The PDK used here is IHP SG13G2 with a modified .lib file: the timing, capacitance and power values were changed, while the .lef, .gds and wire RC files are unchanged. All results below are for the modified .lib, and differ from what the original PDK gives.

`src/rtl/cic_decimator.sv`:
```
// N-stage Hogenauer CIC decimator (M = 1) with runtime power-of-two rate and
// gain-normalised output taken as a truncated bit window of the last comb.
module cic_decimator #(
  parameter int unsigned IN_WIDTH      = 16,
  parameter int unsigned OUT_WIDTH     = 16,
  parameter int unsigned NUM_STAGES    = 4,
  parameter int unsigned MAX_RATE_LOG2 = 6
) (
  input  logic                                 i_clock,
  input  logic                                 i_reset,
  input  logic [$clog2(MAX_RATE_LOG2+1)-1:0]   i_rate_log2,
  input  logic                                 i_cfg_load,
  input  logic signed [IN_WIDTH-1:0]           i_in_data,
  input  logic                                 i_in_valid,
  output logic signed [OUT_WIDTH-1:0]          o_out_data,
  output logic                                 o_out_valid,
  output logic [$clog2(MAX_RATE_LOG2+1)-1:0]   o_rate_log2
);

  localparam int unsigned ACC_WIDTH = IN_WIDTH + NUM_STAGES * MAX_RATE_LOG2;
  localparam int unsigned RATE_W    = $clog2(MAX_RATE_LOG2 + 1);
  localparam int unsigned CNT_W     = MAX_RATE_LOG2;
  localparam int unsigned G_W       = $clog2(ACC_WIDTH + 1);
  localparam int unsigned EXT_W     = ACC_WIDTH + OUT_WIDTH;

  logic [RATE_W-1:0]                rate_q, rate_d;
  logic [CNT_W-1:0]                 cnt_q, cnt_d;
  logic                             dec_q, dec_d;
  logic signed [ACC_WIDTH-1:0]      integ_q [NUM_STAGES];
  logic signed [ACC_WIDTH-1:0]      integ_d [NUM_STAGES];
  logic signed [ACC_WIDTH-1:0]      comb_q  [NUM_STAGES];
  logic signed [ACC_WIDTH-1:0]      comb_d  [NUM_STAGES];
  logic signed [ACC_WIDTH-1:0]      dly_q   [NUM_STAGES];
  logic signed [ACC_WIDTH-1:0]      dly_d   [NUM_STAGES];
  logic [NUM_STAGES-1:0]            comb_v_q, comb_v_d;
  logic signed [OUT_WIDTH-1:0]      out_data_q, out_data_d;
  logic                             out_valid_q, out_valid_d;

  logic [RATE_W-1:0]                rate_clamp_c;
  logic [CNT_W:0]                   span_c;
  logic                             edge_c;
  logic signed [ACC_WIDTH-1:0]      x_ext_c;
  logic [G_W-1:0]                   gain_log2_c;
  logic [EXT_W-1:0]                 scale_ext_c;
  logic [EXT_W-1:0]                 scale_shift_c;

  // Rate clamp, decimation edge detect and output bit-window selection
  always_comb begin
    rate_clamp_c = (i_rate_log2 > RATE_W'(MAX_RATE_LOG2)) ? RATE_W'(MAX_RATE_LOG2) : i_rate_log2;
    span_c       = ((CNT_W+1)'(1) << rate_q) - (CNT_W+1)'(1);
    edge_c       = i_in_valid && (cnt_q == span_c[CNT_W-1:0]);
    x_ext_c      = {{(ACC_WIDTH-IN_WIDTH){i_in_data[IN_WIDTH-1]}}, i_in_data};
    gain_log2_c  = G_W'(IN_WIDTH) + G_W'(NUM_STAGES) * G_W'(rate_q);
    // Appending OUT_WIDTH zeros lets short windows zero-fill their low bits
    scale_ext_c   = {comb_q[NUM_STAGES-1], {OUT_WIDTH{1'b0}}};
    scale_shift_c = scale_ext_c >> gain_log2_c;
  end

  // Next-state: integrators on valid input, combs on decimated samples
  always_comb begin
    rate_d      = rate_q;
    cnt_d       = cnt_q;
    dec_d       = 1'b0;
    integ_d     = integ_q;
    comb_d      = comb_q;
    dly_d       = dly_q;
    comb_v_d    = '0;
    out_data_d  = out_data_q;
    out_valid_d = 1'b0;

    if (i_reset || i_cfg_load) begin
      rate_d     = rate_clamp_c;
      cnt_d      = '0;
      integ_d    = '{default: '0};
      comb_d     = '{default: '0};
      dly_d      = '{default: '0};
      out_data_d = '0;
    end else begin
      if (i_in_valid) begin
        integ_d[0] = integ_q[0] + x_ext_c;
        for (int s = 1; s < NUM_STAGES; s++) begin
          integ_d[s] = integ_q[s] + integ_q[s-1];
        end
        cnt_d = edge_c ? '0 : cnt_q + CNT_W'(1);
      end
      dec_d = edge_c;

      comb_v_d[0] = dec_q;
      if (dec_q) begin
        comb_d[0] = integ_q[NUM_STAGES-1] - dly_q[0];
        dly_d[0]  = integ_q[NUM_STAGES-1];
      end
      for (int s = 1; s < NUM_STAGES; s++) begin
        comb_v_d[s] = comb_v_q[s-1];
        if (comb_v_q[s-1]) begin
          comb_d[s] = comb_q[s-1] - dly_q[s];
          dly_d[s]  = comb_q[s-1];
        end
      end

      out_valid_d = comb_v_q[NUM_STAGES-1];
      if (comb_v_q[NUM_STAGES-1]) begin
        out_data_d = scale_shift_c[OUT_WIDTH-1:0];
      end
    end
  end

  always_ff @(posedge i_clock) begin
    rate_q      <= rate_d;
    cnt_q       <= cnt_d;
    dec_q       <= dec_d;
    integ_q     <= integ_d;
    comb_q      <= comb_d;
    dly_q       <= dly_d;
    comb_v_q    <= comb_v_d;
    out_data_q  <= out_data_d;
    out_valid_q <= out_valid_d;
  end

  assign o_out_data  = out_data_q;
  assign o_out_valid = out_valid_q;
  assign o_rate_log2 = rate_q;

endmodule
```
`config.mk`:
```
export PLATFORM = ihp-sg13g2
export DESIGN_NAME = cic_decimator
export DESIGN_NICKNAME = d
export VERILOG_FILES = /design/src/rtl/cic_decimator.sv
export SDC_FILE = /design/constraint.sdc
export NUM_CORES = 2
export LEC_CHECK = 0
export BUFFER_PORTS_ARGS = -buffer_cell sg13g2_buf_4
export CORE_ASPECT_RATIO = 1.25
export CORE_UTILIZATION = 43
export CTS_CLUSTER_DIAMETER = 50
export DETAILED_ROUTE_END_ITERATION = 6
export GPL_ROUTABILITY_DRIVEN = 0
export LIB_FILES = /design/modified/sg13g2_stdcell_typ_1p20V_25C.lib
export SYNTH_ARGS = -nofsm -noshare
export SYNTH_HDL_FRONTEND = slang
export SYNTH_SLANG_ARGS = --single-unit
```
`constraint.sdc`:
```
create_clock -name i_clock -period 6.8 [get_ports i_clock]
set_input_delay 1.02 -clock i_clock [delete_from_list [all_inputs] [get_ports i_clock]]
set_output_delay 1.02 -clock i_clock [all_outputs]
set_load 0.01 [all_outputs]
```
`ihp-sg13g2_excerpts/config.mk`:
```
# From ihp-sg13g2/config.mk (excerpt)
# The design's config.mk overrides what is set with ?=.
export DONT_USE_CELLS += \
sg13g2_lgcp_1 \
sg13g2_sighold \
sg13g2_slgcp_1 \
sg13g2_dfrbp_2
export MIN_ROUTING_LAYER    ?= Metal2
export MAX_ROUTING_LAYER    ?= Metal5
```
`ihp-sg13g2_excerpts/tech.lef`:
```
# From ihp-sg13g2/lef/sg13g2_tech.lef (excerpt)
LAYER Metal1
  TYPE ROUTING ;
  DIRECTION HORIZONTAL ;
  PITCH 0.42 ;
  WIDTH 0.16 ;
END Metal1
LAYER Metal2
  TYPE ROUTING ;
  DIRECTION VERTICAL ;
  PITCH 0.48 ;
  WIDTH 0.20 ;
END Metal2
LAYER Metal3
  TYPE ROUTING ;
  DIRECTION HORIZONTAL ;
  PITCH 0.42 ;
  WIDTH 0.20 ;
END Metal3
LAYER Metal4
  TYPE ROUTING ;
  DIRECTION VERTICAL ;
  PITCH 0.48 ;
  WIDTH 0.20 ;
END Metal4
LAYER Metal5
  TYPE ROUTING ;
  DIRECTION HORIZONTAL ;
  PITCH 0.42 ;
  WIDTH 0.20 ;
END Metal5
# From ihp-sg13g2/lef/sg13g2_stdcell.lef (excerpt)
SITE CoreSite
  CLASS CORE ;
  SIZE 0.48 BY 3.78 ;
END CoreSite
```
`ihp-sg13g2_excerpts/setRC.tcl`:
```
# From ihp-sg13g2/setRC.tcl (excerpt)
# Resistance in kohm and capacitance in pF, per um of wire. Final timing uses extracted values instead.
set_layer_rc -layer Metal2 -resistance 2.53519E-03 -capacitance 1.69121E-04
set_layer_rc -layer Metal3 -resistance 1.54329E-03 -capacitance 1.82832E-04
set_layer_rc -layer Metal4 -resistance 6.31424E-04 -capacitance 1.66454E-04
set_layer_rc -layer Metal5 -resistance 6.84051E-04 -capacitance 8.57431E-05
set_wire_rc -signal -resistance 2.07259E-03 -capacitance 1.73072E-04
set_wire_rc -clock -resistance 2.48603E-03 -capacitance 1.44812E-04
```
`ihp-sg13g2_excerpts/modified/cells.lib`:
```
/* modified .lib: these are not the original PDK's values */
/* An excerpt, not the whole library; the values are the modified ones that the flow read. Cells:
   for some kinds of gate, the type with the most total area after synthesis. It also covers part of
   the worst setup path after synthesis. Some of that path's arcs have their delay table, with only
   the index points near the path's slews and loads. Further tables are examples, with their first
   few index points only. Everything else is left out. */
/* /design/modified/sg13g2_stdcell_typ_1p20V_25C.lib (modified) */
library (sg13g2_stdcell_typ_1p20V_25C) {
  delay_model : table_lookup;
  capacitive_load_unit (1,pf);
  leakage_power_unit : "1pW";
  time_unit : "1ns";
  voltage_unit : "1V";
  nom_voltage : 1.2;
  power_lut_template (POWER_7x7ds1) {
    variable_1 : input_transition_time;
    variable_2 : total_output_net_capacitance;
  }
  lu_table_template (TIMING_DELAY_7x7ds1) {
    variable_1 : input_net_transition;
    variable_2 : total_output_net_capacitance;
  }
  power_lut_template (passive_POWER_7x1ds1) {
    variable_1 : input_transition_time;
  }
  cell (sg13g2_a21oi_1) {
    area : 9.072;
    cell_leakage_power : 91.5816;
    pin (Y) {
      direction : "output";
      function : "!((A1*A2)+B1)";
      timing () {
        related_pin : "A1";
        timing_sense : negative_unate;
        timing_type : combinational;
        cell_rise (TIMING_DELAY_7x7ds1) {
          index_1 ("0.0186, 0.0966");
          index_2 ("0.001, 0.0234");
          values ( \
            "0.0576995, 0.219805", \
            "0.0893568, 0.259729" \
          );
        }
      }
    }
    pin (A1) {
      direction : "input";
      capacitance : 0.00301392;
    }
    pin (A2) {
      direction : "input";
      capacitance : 0.00304949;
    }
    pin (B1) {
      direction : "input";
      capacitance : 0.00287829;
    }
  }
  cell (sg13g2_and2_1) {
    area : 9.072;
    cell_leakage_power : 138.986;
    pin (X) {
      direction : "output";
      function : "(A*B)";
      timing () {
        related_pin : "A";
        timing_sense : positive_unate;
        timing_type : combinational;
        cell_rise (TIMING_DELAY_7x7ds1) {
          index_1 ("0.0186, 0.0966, 0.174");
          index_2 ("0.001, 0.0234, 0.039");
          values ( \
            "0.0755791, 0.153993, 0.203815", \
            "0.112275, 0.191799, 0.241534", \
            "0.136357, 0.216822, 0.266815" \
          );
        }
      }
    }
    pin (A) {
      direction : "input";
      capacitance : 0.0021866;
    }
    pin (B) {
      direction : "input";
      capacitance : 0.00218106;
    }
  }
  cell (sg13g2_buf_1) {
    area : 7.2576;
    cell_leakage_power : 143.412;
    pin (X) {
      direction : "output";
      function : "A";
    }
    pin (A) {
      direction : "input";
      capacitance : 0.00282924;
    }
  }
  cell (sg13g2_buf_8) {
    area : 23.5872;
    pin (X) {
      direction : "output";
      function : "A";
      timing () {
        related_pin : "A";
        timing_sense : positive_unate;
        timing_type : combinational;
        cell_rise (TIMING_DELAY_7x7ds1) {
          index_1 ("0.0186, 0.0966, 0.174, 0.3294, 0.6408");
          index_2 ("0.001, 0.1872");
          values ( \
            "0.0888339, 0.20465", \
            "0.148949, 0.266635", \
            "0.188059, 0.308867", \
            "0.244612, 0.372516", \
            "0.322586, 0.465684" \
          );
        }
      }
    }
    pin (A) {
      direction : "input";
      capacitance : 0.0107072;
    }
  }
  cell (sg13g2_dfrbpq_1) {
    area : 48.9888;
    cell_leakage_power : 510.516;
    pin (Q) {
      direction : "output";
      function : "IQ";
      timing () {
        related_pin : "CLK";
        timing_sense : non_unate;
        timing_type : rising_edge;
        cell_rise (TIMING_DELAY_7x7ds1) {
          index_1 ("0.0186, 0.0966");
          index_2 ("0.001, 0.0234, 0.039");
          values ( \
            "0.307935, 0.436465, 0.521798", \
            "0.38195, 0.511613, 0.597174" \
          );
        }
      }
    }
    pin (CLK) {
      direction : "input";
      capacitance : 0.00265889;
      internal_power () {
        rise_power (passive_POWER_7x1ds1) {
          index_1 ("0.0186, 0.0966");
          values ( \
            "0.0112677, 0.0108737" \
          );
        }
      }
    }
    pin (D) {
      direction : "input";
      capacitance : 0.00136284;
    }
    pin (RESET_B) {
      direction : "input";
      capacitance : 0.00488319;
    }
    ff (IQ,IQN) {
      clear : "RESET_B'";
      clocked_on : "CLK";
      next_state : "D";
    }
  }
  cell (sg13g2_inv_1) {
    area : 5.4432;
    cell_leakage_power : 45.3623;
    pin (Y) {
      direction : "output";
      function : "!(A)";
      timing () {
        related_pin : "A";
        timing_sense : negative_unate;
        timing_type : combinational;
        cell_rise (TIMING_DELAY_7x7ds1) {
          index_1 ("0.0186, 0.0966, 0.174");
          index_2 ("0.001, 0.0234, 0.039");
          values ( \
            "0.0261172, 0.107819, 0.162734", \
            "0.0505884, 0.161771, 0.218874", \
            "0.0628133, 0.204508, 0.268271" \
          );
        }
      }
    }
    pin (A) {
      direction : "input";
      capacitance : 0.00272408;
    }
  }
  cell (sg13g2_mux2_1) {
    area : 18.144;
    cell_leakage_power : 322.704;
    pin (X) {
      direction : "output";
      function : "(!S*A0)+(S*A1)";
      timing () {
        related_pin : "A0";
        timing_sense : positive_unate;
        timing_type : combinational;
        cell_rise (TIMING_DELAY_7x7ds1) {
          index_1 ("0.0186, 0.0966");
          index_2 ("0.001, 0.0234, 0.039");
          values ( \
            "0.106535, 0.201764, 0.261622", \
            "0.154424, 0.250102, 0.31009" \
          );
        }
      }
    }
    pin (A0) {
      direction : "input";
      capacitance : 0.00239127;
    }
    pin (A1) {
      direction : "input";
      capacitance : 0.00248076;
    }
    pin (S) {
      direction : "input";
      capacitance : 0.00434327;
    }
  }
  cell (sg13g2_nand2_1) {
    area : 7.2576;
    cell_leakage_power : 102.369;
    pin (Y) {
      direction : "output";
      function : "!(A*B)";
      timing () {
        related_pin : "A";
        timing_sense : negative_unate;
        timing_type : combinational;
        cell_rise (TIMING_DELAY_7x7ds1) {
          index_1 ("0.0186, 0.0966, 0.174");
          index_2 ("0.001, 0.0234");
          values ( \
            "0.0245354, 0.0938091", \
            "0.047202, 0.139874", \
            "0.0585136, 0.176373" \
          );
        }
      }
    }
    pin (A) {
      direction : "input";
      capacitance : 0.00265506;
    }
    pin (B) {
      direction : "input";
      capacitance : 0.00273987;
    }
  }
  cell (sg13g2_nor2_1) {
    area : 7.2576;
    cell_leakage_power : 107.801;
    pin (Y) {
      direction : "output";
      function : "!(A+B)";
      internal_power () {
        related_pin : "B";
        rise_power (POWER_7x7ds1) {
          index_1 ("0.0186, 0.0966, 0.174");
          index_2 ("0.001, 0.0234");
          values ( \
            "0.00188939, 0.00224278", \
            "0.00181883, 0.00202853", \
            "0.00194916, 0.00200982" \
          );
        }
      }
    }
    pin (A) {
      direction : "input";
      capacitance : 0.00319271;
    }
    pin (B) {
      direction : "input";
      capacitance : 0.00306501;
    }
  }
  cell (sg13g2_nor4_2) {
    area : 21.7728;
    pin (Y) {
      direction : "output";
      function : "!(A+B+C+D)";
      timing () {
        related_pin : "A";
        timing_sense : negative_unate;
        timing_type : combinational;
        cell_rise (TIMING_DELAY_7x7ds1) {
          index_1 ("0.0966, 0.174, 0.3294");
          index_2 ("0.001, 0.0468");
          values ( \
            "0.243255, 0.733574", \
            "0.272899, 0.768344", \
            "0.313168, 0.829434" \
          );
        }
      }
    }
    pin (A) {
      direction : "input";
      capacitance : 0.00604682;
    }
    pin (B) {
      direction : "input";
      capacitance : 0.00600302;
    }
    pin (C) {
      direction : "input";
      capacitance : 0.00595566;
    }
    pin (D) {
      direction : "input";
      capacitance : 0.00581067;
    }
  }
  cell (sg13g2_o21ai_1) {
    area : 9.072;
    cell_leakage_power : 107.644;
    pin (Y) {
      direction : "output";
      function : "!((A1+A2)*B1)";
      timing () {
        related_pin : "A2";
        timing_sense : negative_unate;
        timing_type : combinational;
        cell_rise (TIMING_DELAY_7x7ds1) {
          index_1 ("0.0186, 0.0966");
          index_2 ("0.001, 0.0234, 0.039");
          values ( \
            "0.0742744, 0.274782, 0.411145", \
            "0.11163, 0.32003, 0.456839" \
          );
        }
      }
    }
    pin (A1) {
      direction : "input";
      capacitance : 0.00404586;
    }
    pin (A2) {
      direction : "input";
      capacitance : 0.00400872;
    }
    pin (B1) {
      direction : "input";
      capacitance : 0.00385156;
    }
  }
  cell (sg13g2_or2_1) {
    area : 9.072;
    cell_leakage_power : 129.831;
    pin (X) {
      direction : "output";
      function : "(A+B)";
    }
    pin (A) {
      direction : "input";
      capacitance : 0.00214781;
    }
    pin (B) {
      direction : "input";
      capacitance : 0.00199849;
    }
  }
  cell (sg13g2_or4_1) {
    area : 14.5152;
    pin (X) {
      direction : "output";
      function : "(A+B+C+D)";
      timing () {
        related_pin : "C";
        timing_sense : positive_unate;
        timing_type : combinational;
        cell_fall (TIMING_DELAY_7x7ds1) {
          index_1 ("0.0186, 0.0966");
          index_2 ("0.001, 0.0234");
          values ( \
            "0.305878, 0.465294", \
            "0.353032, 0.513623" \
          );
        }
      }
    }
    pin (A) {
      direction : "input";
      capacitance : 0.00225143;
    }
    pin (B) {
      direction : "input";
      capacitance : 0.00217252;
    }
    pin (C) {
      direction : "input";
      capacitance : 0.00214402;
    }
    pin (D) {
      direction : "input";
      capacitance : 0.00207259;
    }
  }
  cell (sg13g2_tiehi) {
    area : 7.2576;
    cell_leakage_power : 63.292;
    pin (L_HI) {
      direction : "output";
      function : "1";
    }
  }
  cell (sg13g2_xnor2_1) {
    area : 14.5152;
    cell_leakage_power : 202.558;
    pin (Y) {
      direction : "output";
      function : "!(A^B)";
      timing () {
        related_pin : "A";
        timing_sense : non_unate;
        timing_type : combinational;
        cell_rise (TIMING_DELAY_7x7ds1) {
          index_1 ("0.0186, 0.0966");
          index_2 ("0.001, 0.0234, 0.039");
          values ( \
            "0.101721, 0.348596, 0.516769", \
            "0.153224, 0.40875, 0.577604" \
          );
        }
      }
      internal_power () {
        related_pin : "B";
        rise_power (POWER_7x7ds1) {
          index_1 ("0.0186, 0.0966, 0.174");
          index_2 ("0.001, 0.0234");
          values ( \
            "0.00946605, 0.0094267", \
            "0.00906479, 0.00925239", \
            "0.00907143, 0.00926898" \
          );
        }
      }
    }
    pin (A) {
      direction : "input";
      capacitance : 0.00697102;
    }
    pin (B) {
      direction : "input";
      capacitance : 0.0063095;
    }
  }
}
```
Results with the modified .lib:
Word-level counts from Yosys, hierarchy flattened
Cells that the tools add are included.

word-level totals
  bits in registers = 511
  bits of input ports = 23
  output and inout port bits = 20
  logic and storage cells = 36

cells by class
  add/subtract/negate cells = 11
  order comparisons = 1
  equality and inequality tests = 1
  shifts and indexed selects = 2
  muxes and demuxes = 1
  reduce and logical (&&, ||, !) cells = 2

operators by type and width
  kind                                                                number
  40-bit subtractor                                                   4
  40-bit adder                                                        3
  56-bit by 6-bit right shift with 16-bit output                      1
  40-bit by 16-bit adder with 40-bit output                           1
  5-bit by 5-bit adder with 6-bit output, first input constant        1
  6-bit by 1-bit adder with 6-bit output, second input constant       1
  6-bit == test                                                       1
  6-bit two-way mux                                                   1
  1-bit by 3-bit << shifter with 6-bit output, first input constant   1
  6-bit by 2-bit subtractor with 6-bit output, second input constant  1
  3-bit greater-than comparator, second input constant                1
  1-bit logical AND                                                   1
  1-bit logical OR                                                    1

Longest topological paths before layout
  word-level depth = 5
  depth in mapped cells = 20
  gate-level depth less buffers = 14

Worst setup path after synthesis
Ideal clock, no wire load.

  path type = input -> register
  from = input port i_in_data[0]
  to = register integ_q[155] (netlist name)
  setup time = 0.287 ns
  data arrival time = 4.375 ns
  required time = 6.513 ns
  slack = 2.138 ns
  cell stages on the path = 17
  path buffers = 3
  cell sequence = a22oi_1 > or3_2 > buf_8 > a21oi_2 > o21ai_1 > buf_8 > a221oi_1 > nor4_2 > a21oi_1 > nor4_2 > nor2_2 > o21ai_1 > buf_8 > a21oi_2 > or4_1 > a21oi_1 > nor3_2

on the way
  word-level cells in the longest chain between the ends = 1

ends and longest elaborated chain
  item                                       line  source
  from (decl)                                13    input logic signed [IN_WIDTH-1:0] i_in_data,
  40-bit by 16-bit adder with 40-bit output  80    integ_d[0] = integ_q[0] + x_ext_c;
  to (signal assigned)                       112   integ_q <= integ_d;
  to (decl)                                  29    logic signed [ACC_WIDTH-1:0] integ_q [NUM_STAGES];

Every way passes these cells.
A chain may end at the register's enable or synchronous reset.

Worst setup path in the final report
  from = register integ_q[0] (netlist name)
  to = register comb_q[143] (netlist name)

on the way
  word-level cells in the longest chain between the ends = 1

ends and longest elaborated chain
  item                  line  source
  40-bit subtractor     90    comb_d[0] = integ_q[NUM_STAGES-1] - dly_q[0];
  to (signal assigned)  113   comb_q <= comb_d;
  to (decl)             31    logic signed [ACC_WIDTH-1:0] comb_q [NUM_STAGES];

Every way passes these cells.

Use of the excerpt's cells after synthesis
cells by type
  library cell      number  total area (um^2)
  dfrbpq_1          511     25033.3
  nor2_1            714     5181.9
  xnor2_1           353     5123.9
  nand2_1           702     5094.8
  a21oi_1           524     4753.7
  buf_1             534     3875.6
  o21ai_1           330     2993.8
  mux2_1            71      1288.2
  inv_1             201     1094.1
  and2_1            105     952.6
  or2_1             71      644.1
  buf_8             17      401.0
  or4_1             18      261.3
  nor4_2            6       130.6
  tiehi             1       7.3
  other types (27)  1298    14521.8
  all cells         5456    71357.9

Worst setup path after synthesis, arc by arc
Ideal clock, no wire load.

launch
  path type = input -> register
  input arrival = 1.0200 ns

arcs
  library cell  pins   transitions  slew at the input (ns)  fanout  load capacitance (pF)  arc delay (ns)
  a22oi_1       A2->Y  fall->rise   0.0000                  2       0.0053                 0.0975
  or3_2         C->X   rise->rise   0.1010                  1       0.0109                 0.2288
  buf_8         A->X   rise->rise   0.0715                  3       0.0112                 0.1361
  a21oi_2       A2->Y  rise->fall   0.0347                  2       0.0068                 0.0725
  o21ai_1       A2->Y  fall->rise   0.0576                  1       0.0109                 0.1832
  buf_8         A->X   rise->rise   0.1847                  6       0.0212                 0.2051
  a221oi_1      B1->Y  rise->fall   0.0509                  1       0.0060                 0.0996
  nor4_2        B->Y   fall->rise   0.1198                  5       0.0150                 0.3942
  a21oi_1       B1->Y  rise->fall   0.3419                  1       0.0061                 0.1267
  nor4_2        A->Y   fall->rise   0.1172                  5       0.0200                 0.4547
  nor2_2        B->Y   rise->fall   0.4119                  4       0.0180                 0.2491
  o21ai_1       A1->Y  fall->rise   0.1905                  1       0.0109                 0.2449
  buf_8         A->X   rise->rise   0.1974                  5       0.0203                 0.2092
  a21oi_2       A1->Y  rise->fall   0.0512                  2       0.0053                 0.0704
  or4_1         C->X   fall->fall   0.0529                  2       0.0052                 0.3564
  a21oi_1       A1->Y  fall->rise   0.0913                  1       0.0060                 0.1254
  nor3_2        B->Y   rise->fall   0.1121                  1       0.0014                 0.1008

end of the path
  data arrival time = 4.3746 ns
  required time = 6.5126 ns
  slack = 2.1380 ns

Results with the modified .lib:
==> results.cfg <==
[timing]
final.period_utilization_pct = 74.6
tightestPinTransition_ns = 1.12
drv_fanout = 1
timing.setup.tns_ns = 0
relSlewSlack_pct = 55.5
fmax_ghz = 0.197
fin_crit_ns = 5.07
rsz0062_at_grt = no
hold_viol = 0
setup_viol = 0
skew_ns = 0.0486
final-max-slew-violation-count = 0

[cells_and_area]
diodes = 0
final_nets = 5866
stdcell_area_um2 = 79300
fillCellCount = 9959
layout.cells.non_filler = 5912
multi_input_area_um2 = 40200
register_area_um2 = 25000
final_layout_size_suffix_gt1_share_pct = 4.13
area_delta_synth_final_pct = 11.1

[clock_network]
htreeDepth = 4
cts_resized = 0
cts.reportedPaths.clkPinSlew_ns = 0.04
clockRootBuffer = buf_16
clkLatencyLatePin_ns = 0.68
cts_tree = built
cts_hold_buf = 0
cts_max_path_buffers = 3
post_cts.repair.setup_buffers = 0
cts.sinks = 511
numCtsBuffers = 109

[grt]
grt_pass1_wl_um = 202000
antenna_found_initial = 0
grt_overflow = 0
grt_max_degree = 17
grt_usage_pct = 8.17
grt_pass1_vias = 32900

[setup_path]
worstPathArrival_ns = 5.45
critPathBufInv = 0
slowest_delay_ns = 0.97
path_class = flip-flop to flip-flop
crit_chain = nor2b_1 -> a21oi_2 -> a221oi_1 -> nor3_1 -> a221oi_1 -> o21ai_1 -> a21oi_1 -> nor3_1 -> nor3_1 -> nor3_1 -> nor3_1 -> nor4_1 -> xnor2_1 -> a21oi_1
critical_path.most_common_cell = nor3_1
critPathSlowestCell = nor3_1
worstSetupStartpointType = flip-flop
cp_max_fo = 8
crit_path_end_kind = flip-flop
critPathRequiredTime_ns = 7.18
critPathTopFamily = simple AND/OR/NAND/NOR gates

[drt]
routedWlPerCell_um = 21.0
dr.first_iter.drc_count = 1945
drt_pass1_iterations = 5
vias = 34500
drt_wl_total_um = 124000
via_per_inst = 5.84
antenna_left = 0
drc_errors = 0

[yosys]
synth_top_flop_cell = dfrbpq_1
ys_types = 42
ys_top_cells_by_count = nor2_1, nand2_1, buf_1, a21oi_1, dfrbpq_1
synthCells = 5456
ys_ff_latch = 511
ys_seq_area_share_pct = 35.1
yosysWarnings = 1
synth.most_common_cell = nor2_1
synth.avg_cell_area_um2 = 13.1
synthesis.area_um2 = 71400
yosys-top-cells-area = dfrbpq_1, nor2_1, xnor2_1, nand2_1, a21oi_1
synth_top_cell_by_area = dfrbpq_1
synth_top_area_share_pct = 35.1

[flow_run]
drv_cap = 0

[outcome]
violations = fanout limit
run_status = complete, but fails checks

[power]
power.density_nw_per_um2 = 100
p_leak_nw = 6220
ir_drop_v = 0.0126

[die]
die-area_um2 = 196000
fp.dieH_um = 490
num_io_pins = 43
design.core.area_um2 = 165000
die_w_um = 399
tapCellCount = 0
start_util_pct = 43.2
rows = 120

[placement]
postPlaceCellArea_um2 = 73200
portBuffers = 42
dp_hpwl_um = 97800
dp.cells = 5732

[hold_path]
hp-class = flip-flop to flip-flop
final cells by class:
class / count / share of cell area [%]
flip-flops and latches: 511 / 31.6
tie cells: 511 / 4.68
clock buffers: 152 / 7.36
inverters: 205 / 1.43
multi-input cells: 4121 / 50.7
repair buffers: 384 / 3.90
clock inverters: 28 / 0.343
layout by cell type (no fill, tap or decap), types with 102 or more instances in the layout:
| master | Yosys | final |
|---|---|---|
| xnor2_1 | 353 | 353 |
| nor2b_1 | 174 | 174 |
| nor3_1 | 132 | 132 |
| a221oi_1 | 102 | 102 |
| dfrbpq_1 | 511 | 511 |
| buf_1 | 534 | 358 |
| nand3_1 | 140 | 140 |
| nand2_1 | 702 | 702 |
| xor2_1 | 164 | 164 |
| a21oi_1 | 524 | 524 |
| nand2b_1 | 171 | 171 |
| and2_1 | 105 | 105 |
| nor2_1 | 714 | 714 |
| buf_16 | 0 | 116 |
| o21ai_1 | 330 | 330 |
| inv_1 | 201 | 201 |
| tiehi | 1 | 511 |
worst paths after layout:
kind                                 start           to  slack [ns]  cells after the start
worst max-delay path            integ_q[0]  comb_q[143]        1.73                     14
worst min-delay path             dly_q[68]    dly_q[68]        0.57                      2
worst max register to register  integ_q[0]  comb_q[143]        1.73                     14
worst min register to register   dly_q[68]    dly_q[68]        0.57                      2
per-layer routing:
metal   share of wire, %  global-route usage, %  up-vias  wire length, um
Metal5             0.014                      0        -               17
Metal3                37                   10.9      816            45400
Metal4               4.4                  0.214        4             5520
Metal1                 -                      -    18600                -
Metal2                59                   22.7    15000            73200
kinds of logic after synthesis:
family	after synthesis	share of synthesized area [%]
multiplexers	82	2.32
XOR/XNOR	517	10.5
buffers and inverters	823	8.56
AND/OR/NAND/NOR	2435	28.4
AO/OA/AOI/OAI	1087	15.1
other	1	0.0102
flip-flops	511	35.1
through the flow:
stage          hold WS [ns]  util [%]  setup WS [ns]  total power [mW]
3_3_place_gp          0.536      44.3           1.19              4.50
4_1_cts               0.481      48.0           1.67              8.00
6_report              0.565      48.0           1.73              7.95
2_1_floorplan         0.516         -           2.14              4.44
5_1_grt               0.355      48.0           1.03              8.18
3_5_place_dp          0.545      44.3           1.18              4.50
state kept, by name (all words and copies together), names as in the netlist:
name and flops:
dec_q 1, o_out_data 16, integ_q 160, comb_v_q 4
comb_q 160, o_rate_log2 3, o_out_valid 1, cnt_q 6
dly_q 160
tightest hold or removal path, cell delays in order (launching register included):
cell and delay [ns]:
dfrbpq_1 0.36, nand2_1 0.06, a21oi_1 0.07
power breakdown:
part	internal, mW	switching [mW]
logic	0.0966	0.182
clock network	2.25	1.25
registers	4.15	0.0155
No activity file was read; power rests on OpenSTA's default activity.
